===== config.mk =====
export PLATFORM = asap7
export DESIGN_NAME = cadeado_ctrl
export DESIGN_NICKNAME = d
export VERILOG_FILES = /design/src/rtl/cadeado_ctrl.sv
export SDC_FILE = /design/constraint.sdc
export NUM_CORES = 1
export LEC_CHECK = 0
export ABC_AREA = 1
export BUFFER_PORTS_ARGS = -buffer_cell BUFx2_ASAP7_75t_R
export CAP_MARGIN = 25
export CORE_UTILIZATION = 30
export CORNER = BC
export CTS_BUF_LIST = BUFx8_ASAP7_75t_R
export CTS_CLUSTER_DIAMETER = 50
export DETAILED_ROUTE_END_ITERATION = 10
export GPL_TIMING_DRIVEN = 0
export SLEW_MARGIN = 20
export SYNTH_ARGS = -nofsm -noshare
export SYNTH_HDL_FRONTEND = slang
export SYNTH_SLANG_ARGS = --single-unit

===== constraint.sdc =====
# times in ps, capacitances in fF
create_clock -name clk -period 490 [get_ports clk]
set_input_delay 122.5 -clock clk [delete_from_list [all_inputs] [get_ports clk]]
set_output_delay 122.5 -clock clk [all_outputs]
set_load 1 [all_outputs]

===== src/rtl/cadeado_ctrl.sv =====
// Combination-lock controller: synchronises four push-buttons, checks the press
// sequence against CODE, drives the lock, counts failures and enforces a lockout.
//
// state        | meaning
// ST_ENTRADA   | collecting digits of an attempt
// ST_ABERTO    | lock open, auto-relock after OPEN_CYCLES or on lock_cmd
// ST_BLOQUEADO | lockout after MAX_TRIES failures, all input ignored
module cadeado_ctrl #(
  parameter int                    CODE_LEN       = 4,
  parameter logic [2*CODE_LEN-1:0] CODE           = 8'hD8,
  parameter int                    MAX_TRIES      = 3,
  parameter int                    OPEN_CYCLES    = 500,
  parameter int                    LOCKOUT_CYCLES = 1000
) (
  input  logic       clk,
  input  logic       rst_n,
  input  logic [3:0] btn,
  input  logic       lock_cmd,
  output logic       aberto,
  output logic       bloqueado,
  output logic       erro,
  output logic [3:0] falhas,
  output logic [3:0] progresso
);

  localparam int MAX_CYC = (OPEN_CYCLES > LOCKOUT_CYCLES) ? OPEN_CYCLES : LOCKOUT_CYCLES;
  localparam int TW      = (MAX_CYC > 1) ? $clog2(MAX_CYC) : 1;
  localparam logic [TW-1:0] OPEN_LAST = TW'(OPEN_CYCLES - 1);
  localparam logic [TW-1:0] LOCK_LAST = TW'(LOCKOUT_CYCLES - 1);
  localparam logic [TW-1:0] T_ONE     = TW'(1);
  localparam logic [3:0]    LAST_IDX  = 4'(CODE_LEN - 1);
  localparam logic [3:0]    MAX_F     = 4'(MAX_TRIES);

  typedef enum logic [1:0] {ST_ENTRADA, ST_ABERTO, ST_BLOQUEADO} state_t;

  state_t        state, state_nx;
  logic [3:0]    btn_s1, btn_s2, btn_prev;
  logic [3:0]    press;
  logic          press_any, press_multi, digit_bad;
  logic [1:0]    digit, code_digit;
  logic [3:0]    idx, idx_nx;
  logic          mismatch, mismatch_nx;
  logic [TW-1:0] timer, timer_nx;
  logic [3:0]    falhas_q, falhas_nx;
  logic          erro_q, erro_nx;

  always_ff @(posedge clk or negedge rst_n) begin
    if (!rst_n) begin
      btn_s1   <= '0;
      btn_s2   <= '0;
      btn_prev <= '0;
    end else begin
      btn_s1   <= btn;
      btn_s2   <= btn_s1;
      btn_prev <= btn_s2;
    end
  end

  assign press       = btn_s2 & ~btn_prev;
  assign press_any   = |press;
  assign press_multi = |(press & (press - 4'd1));

  // Multi-button presses always count as a mismatch, so the encoder priority is irrelevant.
  always_comb begin
    digit = 2'd0;
    if (press[1]) digit = 2'd1;
    if (press[2]) digit = 2'd2;
    if (press[3]) digit = 2'd3;
    code_digit = 2'd0;
    for (int i = 0; i < CODE_LEN; i++)
      if (idx == 4'(i)) code_digit = CODE[2*i +: 2];
  end

  assign digit_bad = press_multi | (digit != code_digit);

  always_ff @(posedge clk or negedge rst_n) begin
    if (!rst_n) begin
      state    <= ST_ENTRADA;
      idx      <= '0;
      mismatch <= 1'b0;
      timer    <= '0;
      falhas_q <= '0;
      erro_q   <= 1'b0;
    end else begin
      state    <= state_nx;
      idx      <= idx_nx;
      mismatch <= mismatch_nx;
      timer    <= timer_nx;
      falhas_q <= falhas_nx;
      erro_q   <= erro_nx;
    end
  end

  always_comb begin
    state_nx    = state;
    idx_nx      = idx;
    mismatch_nx = mismatch;
    timer_nx    = timer;
    falhas_nx   = falhas_q;
    erro_nx     = 1'b0;
    case (state)
      ST_ENTRADA: begin
        if (lock_cmd) begin
          idx_nx      = '0;
          mismatch_nx = 1'b0;
        end else if (press_any) begin
          if (idx == LAST_IDX) begin
            idx_nx      = '0;
            mismatch_nx = 1'b0;
            timer_nx    = '0;
            if (!(mismatch | digit_bad)) begin
              state_nx  = ST_ABERTO;
              falhas_nx = '0;
            end else begin
              erro_nx   = 1'b1;
              falhas_nx = (falhas_q >= MAX_F) ? falhas_q : falhas_q + 4'd1;
              if (falhas_q + 4'd1 == MAX_F) state_nx = ST_BLOQUEADO;
            end
          end else begin
            idx_nx      = idx + 4'd1;
            mismatch_nx = mismatch | digit_bad;
          end
        end
      end
      ST_ABERTO: begin
        if (lock_cmd || timer == OPEN_LAST) begin
          state_nx = ST_ENTRADA;
          timer_nx = '0;
        end else begin
          timer_nx = timer + T_ONE;
        end
      end
      ST_BLOQUEADO: begin
        if (timer == LOCK_LAST) begin
          state_nx  = ST_ENTRADA;
          timer_nx  = '0;
          falhas_nx = '0;
        end else begin
          timer_nx = timer + T_ONE;
        end
      end
      default: state_nx = ST_ENTRADA;
    endcase
  end

  assign aberto    = (state == ST_ABERTO);
  assign bloqueado = (state == ST_BLOQUEADO);
  assign erro      = erro_q;
  assign falhas    = falhas_q;
  assign progresso = idx;

endmodule


==> run metrics, run 1 <==
status completed; setup ws final between 200 and 250 ps; number of H-tree levels 2; worst reg-to-reg path cell count 9; kind of start point of the critical path flop; grt ovf 0; Vias/cell between 5 and 6; cell type contributing the most total cell area after synthesis DFFASRHQNx1; Avg Inst Size Synth 0.1460 um2; final wirelength ~460 um; Synthesis Warnings 1; power consumption 0.3240 mW; initial DRC count 29; Worst R2R Start progresso[0]$_DFFE_PN0P_; top-area cell type share of the netlist area roughly 44%; aggregate negative setup slack 0 ps; Max Root-Sink Buffers 2; Max IR drop VDD around 0.0022 V; number of global-route vias before repair between 1500 and 2000; Clock Root Buffer BUFx8; static power due to leakage between 15 and 20 nW; Die Span Y around 12 um; most frequent cell after synthesis DFFASRHQNx1; slowest stage cell on the critical path DFFASRHQNx1; largest net degree at the start of global routing 35; buffering stage count on the worst path with inverters included 2; via count of the routed design about 1800; Final Hold Fails 0; Reg clk slew, reported paths 13 ps; required time of the worst setup path ~370 ps; DP Cell Count around 320; final worst path period share a little under three fifths; CTS Sinks 34; placement-stage worst setup slack 216.2 ps; leading cell types by total area after synthesis DFFASRHQNx1 44%, NAND2x1 7.5%, NOR2x1 4.5%, NOR2x2 4.5%, XOR2x2 4.4%; Core ar. about 96 um2; quantity of hold-fixing buffers added after cts 0; final setup violation count 0; die area roughly 140 um2; instance count along the most critical hold path 1; row count 36; clock buffers created by TritonCTS 5; worst flop-to-flop path endpoint timer[1]$_DFFE_PN0P_; cell area after technology mapping a little under 30 um2; PostCTS Resize Cnt 0; final worst clock skew ~2.1 ps; end point of the critical path bloqueado; setup repair after global routing missed its margin false; Placer Congestion just over 0.5; effective utilization at floorplan a little under a third; largest driver fanout on the critical path 5; largest delay contributor family on the critical path flip-flops; wire length of the first global-routing pass a little under 800 um; critical path data arrival time around 160 ps; count of cell types in the netlist 29; delay of the slowest cell on the worst path around 48 ps; Antenna diodes 0; count of maximum capacitance violations 0; Worst slew margin between 60% and 70%; final design utilization between 30% and 40%; Setup crit end kind output port; routed wire length per instance 1.397 um; share of async-settable or async-resettable flops after synthesis between 90% and 100%; worst reg-to-reg setup slack 278 ps; input/output buffers 17; I/O pins 18; standard cell area after detailed placement 33.99 um2; tightest hold margin approximately 30 ps; Power Dens Cells 9228 mW/mm2; CP cell instances INVx1 > NOR2x1 > BUFx2; final-report max-slew violation count 0; layout overhead on the synthesized area 20.22%; #FFs+latches synth 34; crit path kind flop to output port; post-CTS setup-driven buffer insertion count 0; Final Cell Area approximately 35 um2; sequential share of the synthesized area between 40% and 50%; detailed placer's ending HPWL 352.8 um; CTS tree built; cell count after synthesis 200; GRT Overall Usage under 10%; antenna violation net count after detailed routing 0; final critical delay including setup and external delays ~280 ps; clock latency reported for the late side of the worst-skew pair around 37 ps; overall die width roughly 12 um; Crit. path cell count 3; number of iterations in the first detailed-routing pass 3; number of nets in the final layout ~260; top_reg_cell synth DFFASRHQNx1; share of post-route cells with drive strength above 1 just under 30%; launch point of the critical path state[0]$_DFFE_PN0P_; Finished Layout Cells 330; kind of path behind the tightest hold check flop to flop; actual transition at the worst max-transition pin between 100 and 150 ps; upper clock frequency limit around 3600 MHz; number of DRC violations after detailed routing 0; commonest cells in the synthesized netlist 34 x DFFASRHQNx1, 27 x INVx1, 25 x NAND2x1
-- layout make-up --
cell class / count / area (um2)
Fill cell: 498 / 60.42
Multi-Input combinational cell: 124 / 14.16
Sequential cell: 34 / 12.89
Tap cell: 72 / 2.100
Inverter: 40 / 1.968
Tie cell: 34 / 1.487
Timing Repair Buffer: 17 / 1.239
Clock buffer: 5 / 0.8748
Clock inverter: 3 / 0.2479
Buffer: 1 / 0.1458
-- worst register-to-register path: stages, from the launching register on --
cell,delay [ps]
DFFASRHQNx1,59
NOR2x2,21
INVx3,11
NOR2x2,11
AND2x4,18
AOI21x1,15
AO21x2,24
INVx3,14
OA21x2,19
NOR2x2,7
-- how the worst min path moves through the flow --
stage                          end                start  slack, ps
6_report       btn_s2[0]$_DFF_PN0_  btn_s1[0]$_DFF_PN0_         29
5_1_grt        btn_s2[0]$_DFF_PN0_  btn_s1[0]$_DFF_PN0_         30
4_1_cts        btn_s2[0]$_DFF_PN0_  btn_s1[0]$_DFF_PN0_         30
3_5_place_dp   btn_s2[1]$_DFF_PN0_  btn_s1[1]$_DFF_PN0_         31
3_3_place_gp   btn_s2[1]$_DFF_PN0_  btn_s1[1]$_DFF_PN0_         31
2_1_floorplan  btn_s2[0]$_DFF_PN0_  btn_s1[0]$_DFF_PN0_         31
-- layer usage --
layer	vias up	track usage [%]	routed length (um)
M6	0	0	0
M5	0	1.687	14
M2	1019	9.706	191
M7	-	0	0
M4	19	1.396	20
M1	707	-	-
M3	45	8.604	235
-- registers in the layout, summed over array words and instances, names as in the netlist --
register / cells
btn_prev: 4
btn_s1: 4
btn_s2: 4
erro: 1
falhas: 4
mismatch: 1
progresso: 4
state: 2
timer: 10
-- layout by cell type (no fill, tap or decap) --
cell,count
OR4x2,1
TIEHIx1,34
OR4x1,1
BUFx8,5
INVx4,2
NOR3x1,4
AND2x2,5
NOR2x1,15
INVx3,3
OA21x2,5
AO21x1,2
XNOR2x2,2
AO22x1,5
DFFASRHQNx1,34
INVx2,11
AOI22x1,1
BUFx6f,1
INVx1,27
OAI22x1,3
NAND2x2,4
AOI21x1,10
AND2x4,1
AND4x1,2
XOR2x2,8
AO21x2,2
OAI21x1,8
AND5x1,1
BUFx2,17
NAND3x1,4
NAND2x1,25
NOR2x2,9
AND3x1,6
-- kinds of logic (layout without fill, tap and decap cells) --
| kind of cell | Yosys count | count (layout) | share of synthesized area (%) |
|---|---|---|---|
| buf+inv | 41 | 66 | 7.239 |
| flops | 34 | 34 | 44.13 |
| compound gates | 36 | 36 | 14.48 |
| xor+xnor | 10 | 10 | 5.492 |
| other cells | 1 | 34 | 0.1498 |
| simple gates | 78 | 78 | 28.51 |
-- power breakdown --
part	leakage [nW]	switching [mW]	internal, mW
Combinational	12.5	0.0518	0.0496
Sequential	3.80	0.0239	0.106
Clock	0.940	0.0431	0.0497
Note: power is estimated with default switching activity, not from simulation.
==> run 2, diff against run 1 <==
- ABC_AREA: 1 -> 0
- clock period: 490 -> 240 ps (I/O delays scaled with it)
==> run metrics, run 2 <==
status completed; critical path data arrival time 255 ps (+100 ps); compound-cell area share of the yosys netlist 22.33% (+7.8 points); Final Cell Area 31.84 um2 (-9.3%); final worst clock skew 2.213 ps (+0.1429 ps); number of iterations in the first detailed-routing pass 3 (unchanged); most frequent cell after synthesis DFFASRHQNx1; top library cells by usage in the layout, fill and taps aside 34 x DFFASRHQNx1, 34 x TIEHIx1, 28 x INVx1; number of nets in the final layout 232 (-12%); NetSw 0.3099 mW (+160%); kind of path behind the tightest hold check input pin to flop; post-CTS setup-driven buffer insertion count 0 (unchanged); leading cell types by total area after synthesis DFFASRHQNx1 49%, INVx1 4.7%, OAI21x1 4.0%, OR3x1 4.0%, AO31x2 3.6%; switching share of total power 39.43% (+2.7 points); kind of start point of the critical path flop; Max IR drop VDD 0.006698 V (+210%); CP cell instances OR4x1 > OR4x1 > OA211x2 > AOI211x1 > AND5x1 > AO31x2; XOR/XNOR share of the synthesized area 2.462% (-3.0 points); Final Hold Fails 0 (unchanged); Power Dens Cells 24690 mW/mm2 (+170%); cell area after technology mapping 26.05 um2 (-11%); wire length of the first global-routing pass 708 um (-7.9%); share of post-route cells with drive strength above 1 28.76% (-0.70 points); adder and majority cell fraction of the synthesized area 0% (unchanged); slowest stage cell on the critical path DFFASRHQNx1; effective utilization at floorplan 30.56% (about the same); PostCTS Resize Cnt 0 (unchanged); part of the power in registers 32.5% (-7.5 points); upper clock frequency limit roughly 4300 MHz; tightest hold margin 21.87 ps (-7.399 ps); cell type contributing the most total cell area after synthesis DFFASRHQNx1; final worst path period share 96.75%; Synthesis Warnings 1 (unchanged); crit path kind flop to flop; die area 128.1 um2 (-9.0%); number of H-tree levels 2 (unchanged); top-area cell type share of the netlist area 49.47% (+5.3 points); Placer Congestion 0.5404 (+5.6%); register with the most flip-flops timer; number of DRC violations after detailed routing 0 (unchanged); CTS tree built; routed wire length per instance 1.456 um (+4.2%); I/O pins 18 (unchanged); antenna violation net count after detailed routing 0 (unchanged); clock buffers created by TritonCTS 5 (unchanged); count of cell types in the netlist 32 (+10%); input/output buffers 17 (unchanged); Avg Inst Size Synth 0.1551 um2 (+6.2%); final setup violation count 0 (unchanged); actual transition at the worst max-transition pin 118.8 ps (+4.372 ps); number of global-route vias before repair 1616 (-6.6%); overall die width 11.32 um (-4.6%); Antenna diodes 0 (unchanged); share of async-settable or async-resettable flops after synthesis 100.0% (unchanged); layout overhead on the synthesized area 22.22%; cell count after synthesis 168 (-16%); delay of the slowest cell on the worst path 52 ps (+4 ps); simple-gate area share of the yosys netlist 20.59% (-7.9 points); library cell appearing most often on the critical path OR4x1; Reg clk slew, reported paths 13 ps (about the same); combinational family with the most area after synthesis compound AO/OA/AOI/OAI gates; final wirelength 428 um (-7.2%); number of flip-flops under the largest register name 10 (unchanged); CTS Sinks 34 (unchanged); largest driver fanout on the critical path 4 (-1); share of power burned in the clock network 23.8% (-4.8 points); Core ar. 85.26 um2 (-11%); aggregate negative setup slack 0 ps (unchanged); final design utilization 37.35% (+0.59 points); Worst slew margin 62.89% (-1.4 points); #FFs+latches synth 34 (unchanged); initial DRC count 56 (+93%); standard cell area after detailed placement 30.72 um2 (-9.6%); top_reg_cell synth DFFASRHQNx1; setup repair after global routing missed its margin false; DP Cell Count 286 (-11%); row count 34 (-5.6%); Setup crit end kind flop; clock latency reported for the late side of the worst-skew pair 37 ps (about the same); commonest cells in the synthesized netlist 34 x DFFASRHQNx1, 28 x INVx1, 12 x OR3x1; final critical delay including setup and external delays between 200 and 250 ps; detailed placer's ending HPWL 318.1 um (-9.8%); final-report max-slew violation count 0 (unchanged); via count of the routed design 1730 (-3.4%); required time of the worst setup path 263 ps (-105 ps); sequential share of the synthesized area 49.47% (+5.3 points); Clock Root Buffer BUFx8; Finished Layout Cells 294 (-11%); GRT Overall Usage 4.344% (-0.020 points); P_int 0.4761 mW (+130%); count of maximum capacitance violations 0 (unchanged); Vias/cell 5.884 (+8.5%); Die Span Y 11.32 um (-4.6%); grt ovf 0 (unchanged); largest net degree at the start of global routing 35 (unchanged); static power due to leakage 13.88 nW (-19%); combinational share of power 43.7% (+12 points); Max Root-Sink Buffers 2 (unchanged); quantity of hold-fixing buffers added after cts 0 (unchanged)
## run 2: cell families (layout without fill, tap and decap cells)
kind of cell,Yosys count,after routing
buffers and inverters,29,54
DFF,34,34
xor gates and xnor gates,4,4
and+or+nand+nor,57,57
other,1,34
AOI/OAI and AO/OA,43,43
## run 2: stage by stage
step | worst slack, ps | total power, mW
2_1_floorplan | 22.42 | 0.5444
3_5_place_dp | 11.49 | 0.6017
4_1_cts | 8.542 | 0.7905
5_1_grt | 1.534 | 0.8171
3_3_place_gp | 11.96 | 0.6009
6_report | 7.788 | 0.7861
## run 2: power groups by stage
stage | Combinational [mW] | Sequential, mW | Clock [mW]
after global placement | 0.342 | 0.259 | 0
after floorplan | 0.291 | 0.253 | 0
after CTS | 0.345 | 0.256 | 0.190
after detailed placement | 0.343 | 0.258 | 0
final | 0.343 | 0.255 | 0.187
after global routing | 0.360 | 0.259 | 0.199
## run 2: critical path, delay by kind of cell (launching register included)
| family | cells | cell delay, ps |
|---|---|---|
| and+or+nand+nor | 3 | 97 |
| DFF | 1 | 52 |
| AOI/OAI and AO/OA | 3 | 68 |
## run 2: final cells by class
type	instances	area [um2]
Tap cell	68	1.983
Clock inverter	3	0.2479
Buffer	1	0.07290
Timing Repair Buffer	17	1.239
Sequential cell	34	12.89
Multi-Input combinational cell	104	11.82
Inverter	28	1.225
Clock buffer	5	0.8748
Tie cell	34	1.487
Fill cell	424	53.42
## run 2: worst paths after layout
path | start | endpoint | slack (ps) | cells after the start
max | timer[5]$_DFFE_PN0P_ | state[1]$_DFFE_PN0P_ | 8 | 6
min | btn[0] | btn_s1[0]$_DFF_PN0_ | 22 | 1
max reg2reg | timer[5]$_DFFE_PN0P_ | state[1]$_DFFE_PN0P_ | 8 | 6
min reg2reg | btn_s1[0]$_DFF_PN0_ | btn_s2[0]$_DFF_PN0_ | 30 | 1
max in group asynchronous | rst_n | timer[0]$_DFFE_PN0P_ | 173 | 1
min in group asynchronous | rst_n | falhas[2]$_DFFE_PN0P_ | 40 | 1
## run 2: routing by layer
layer	global-route usage, %	routed length [um]	vias to the layer above
M7	0	0	-
M6	0	0	0
M5	0.7662	6	0
M4	1.960	22	10
M3	8.725	212	46
M2	9.760	186	1013
M1	-	-	661
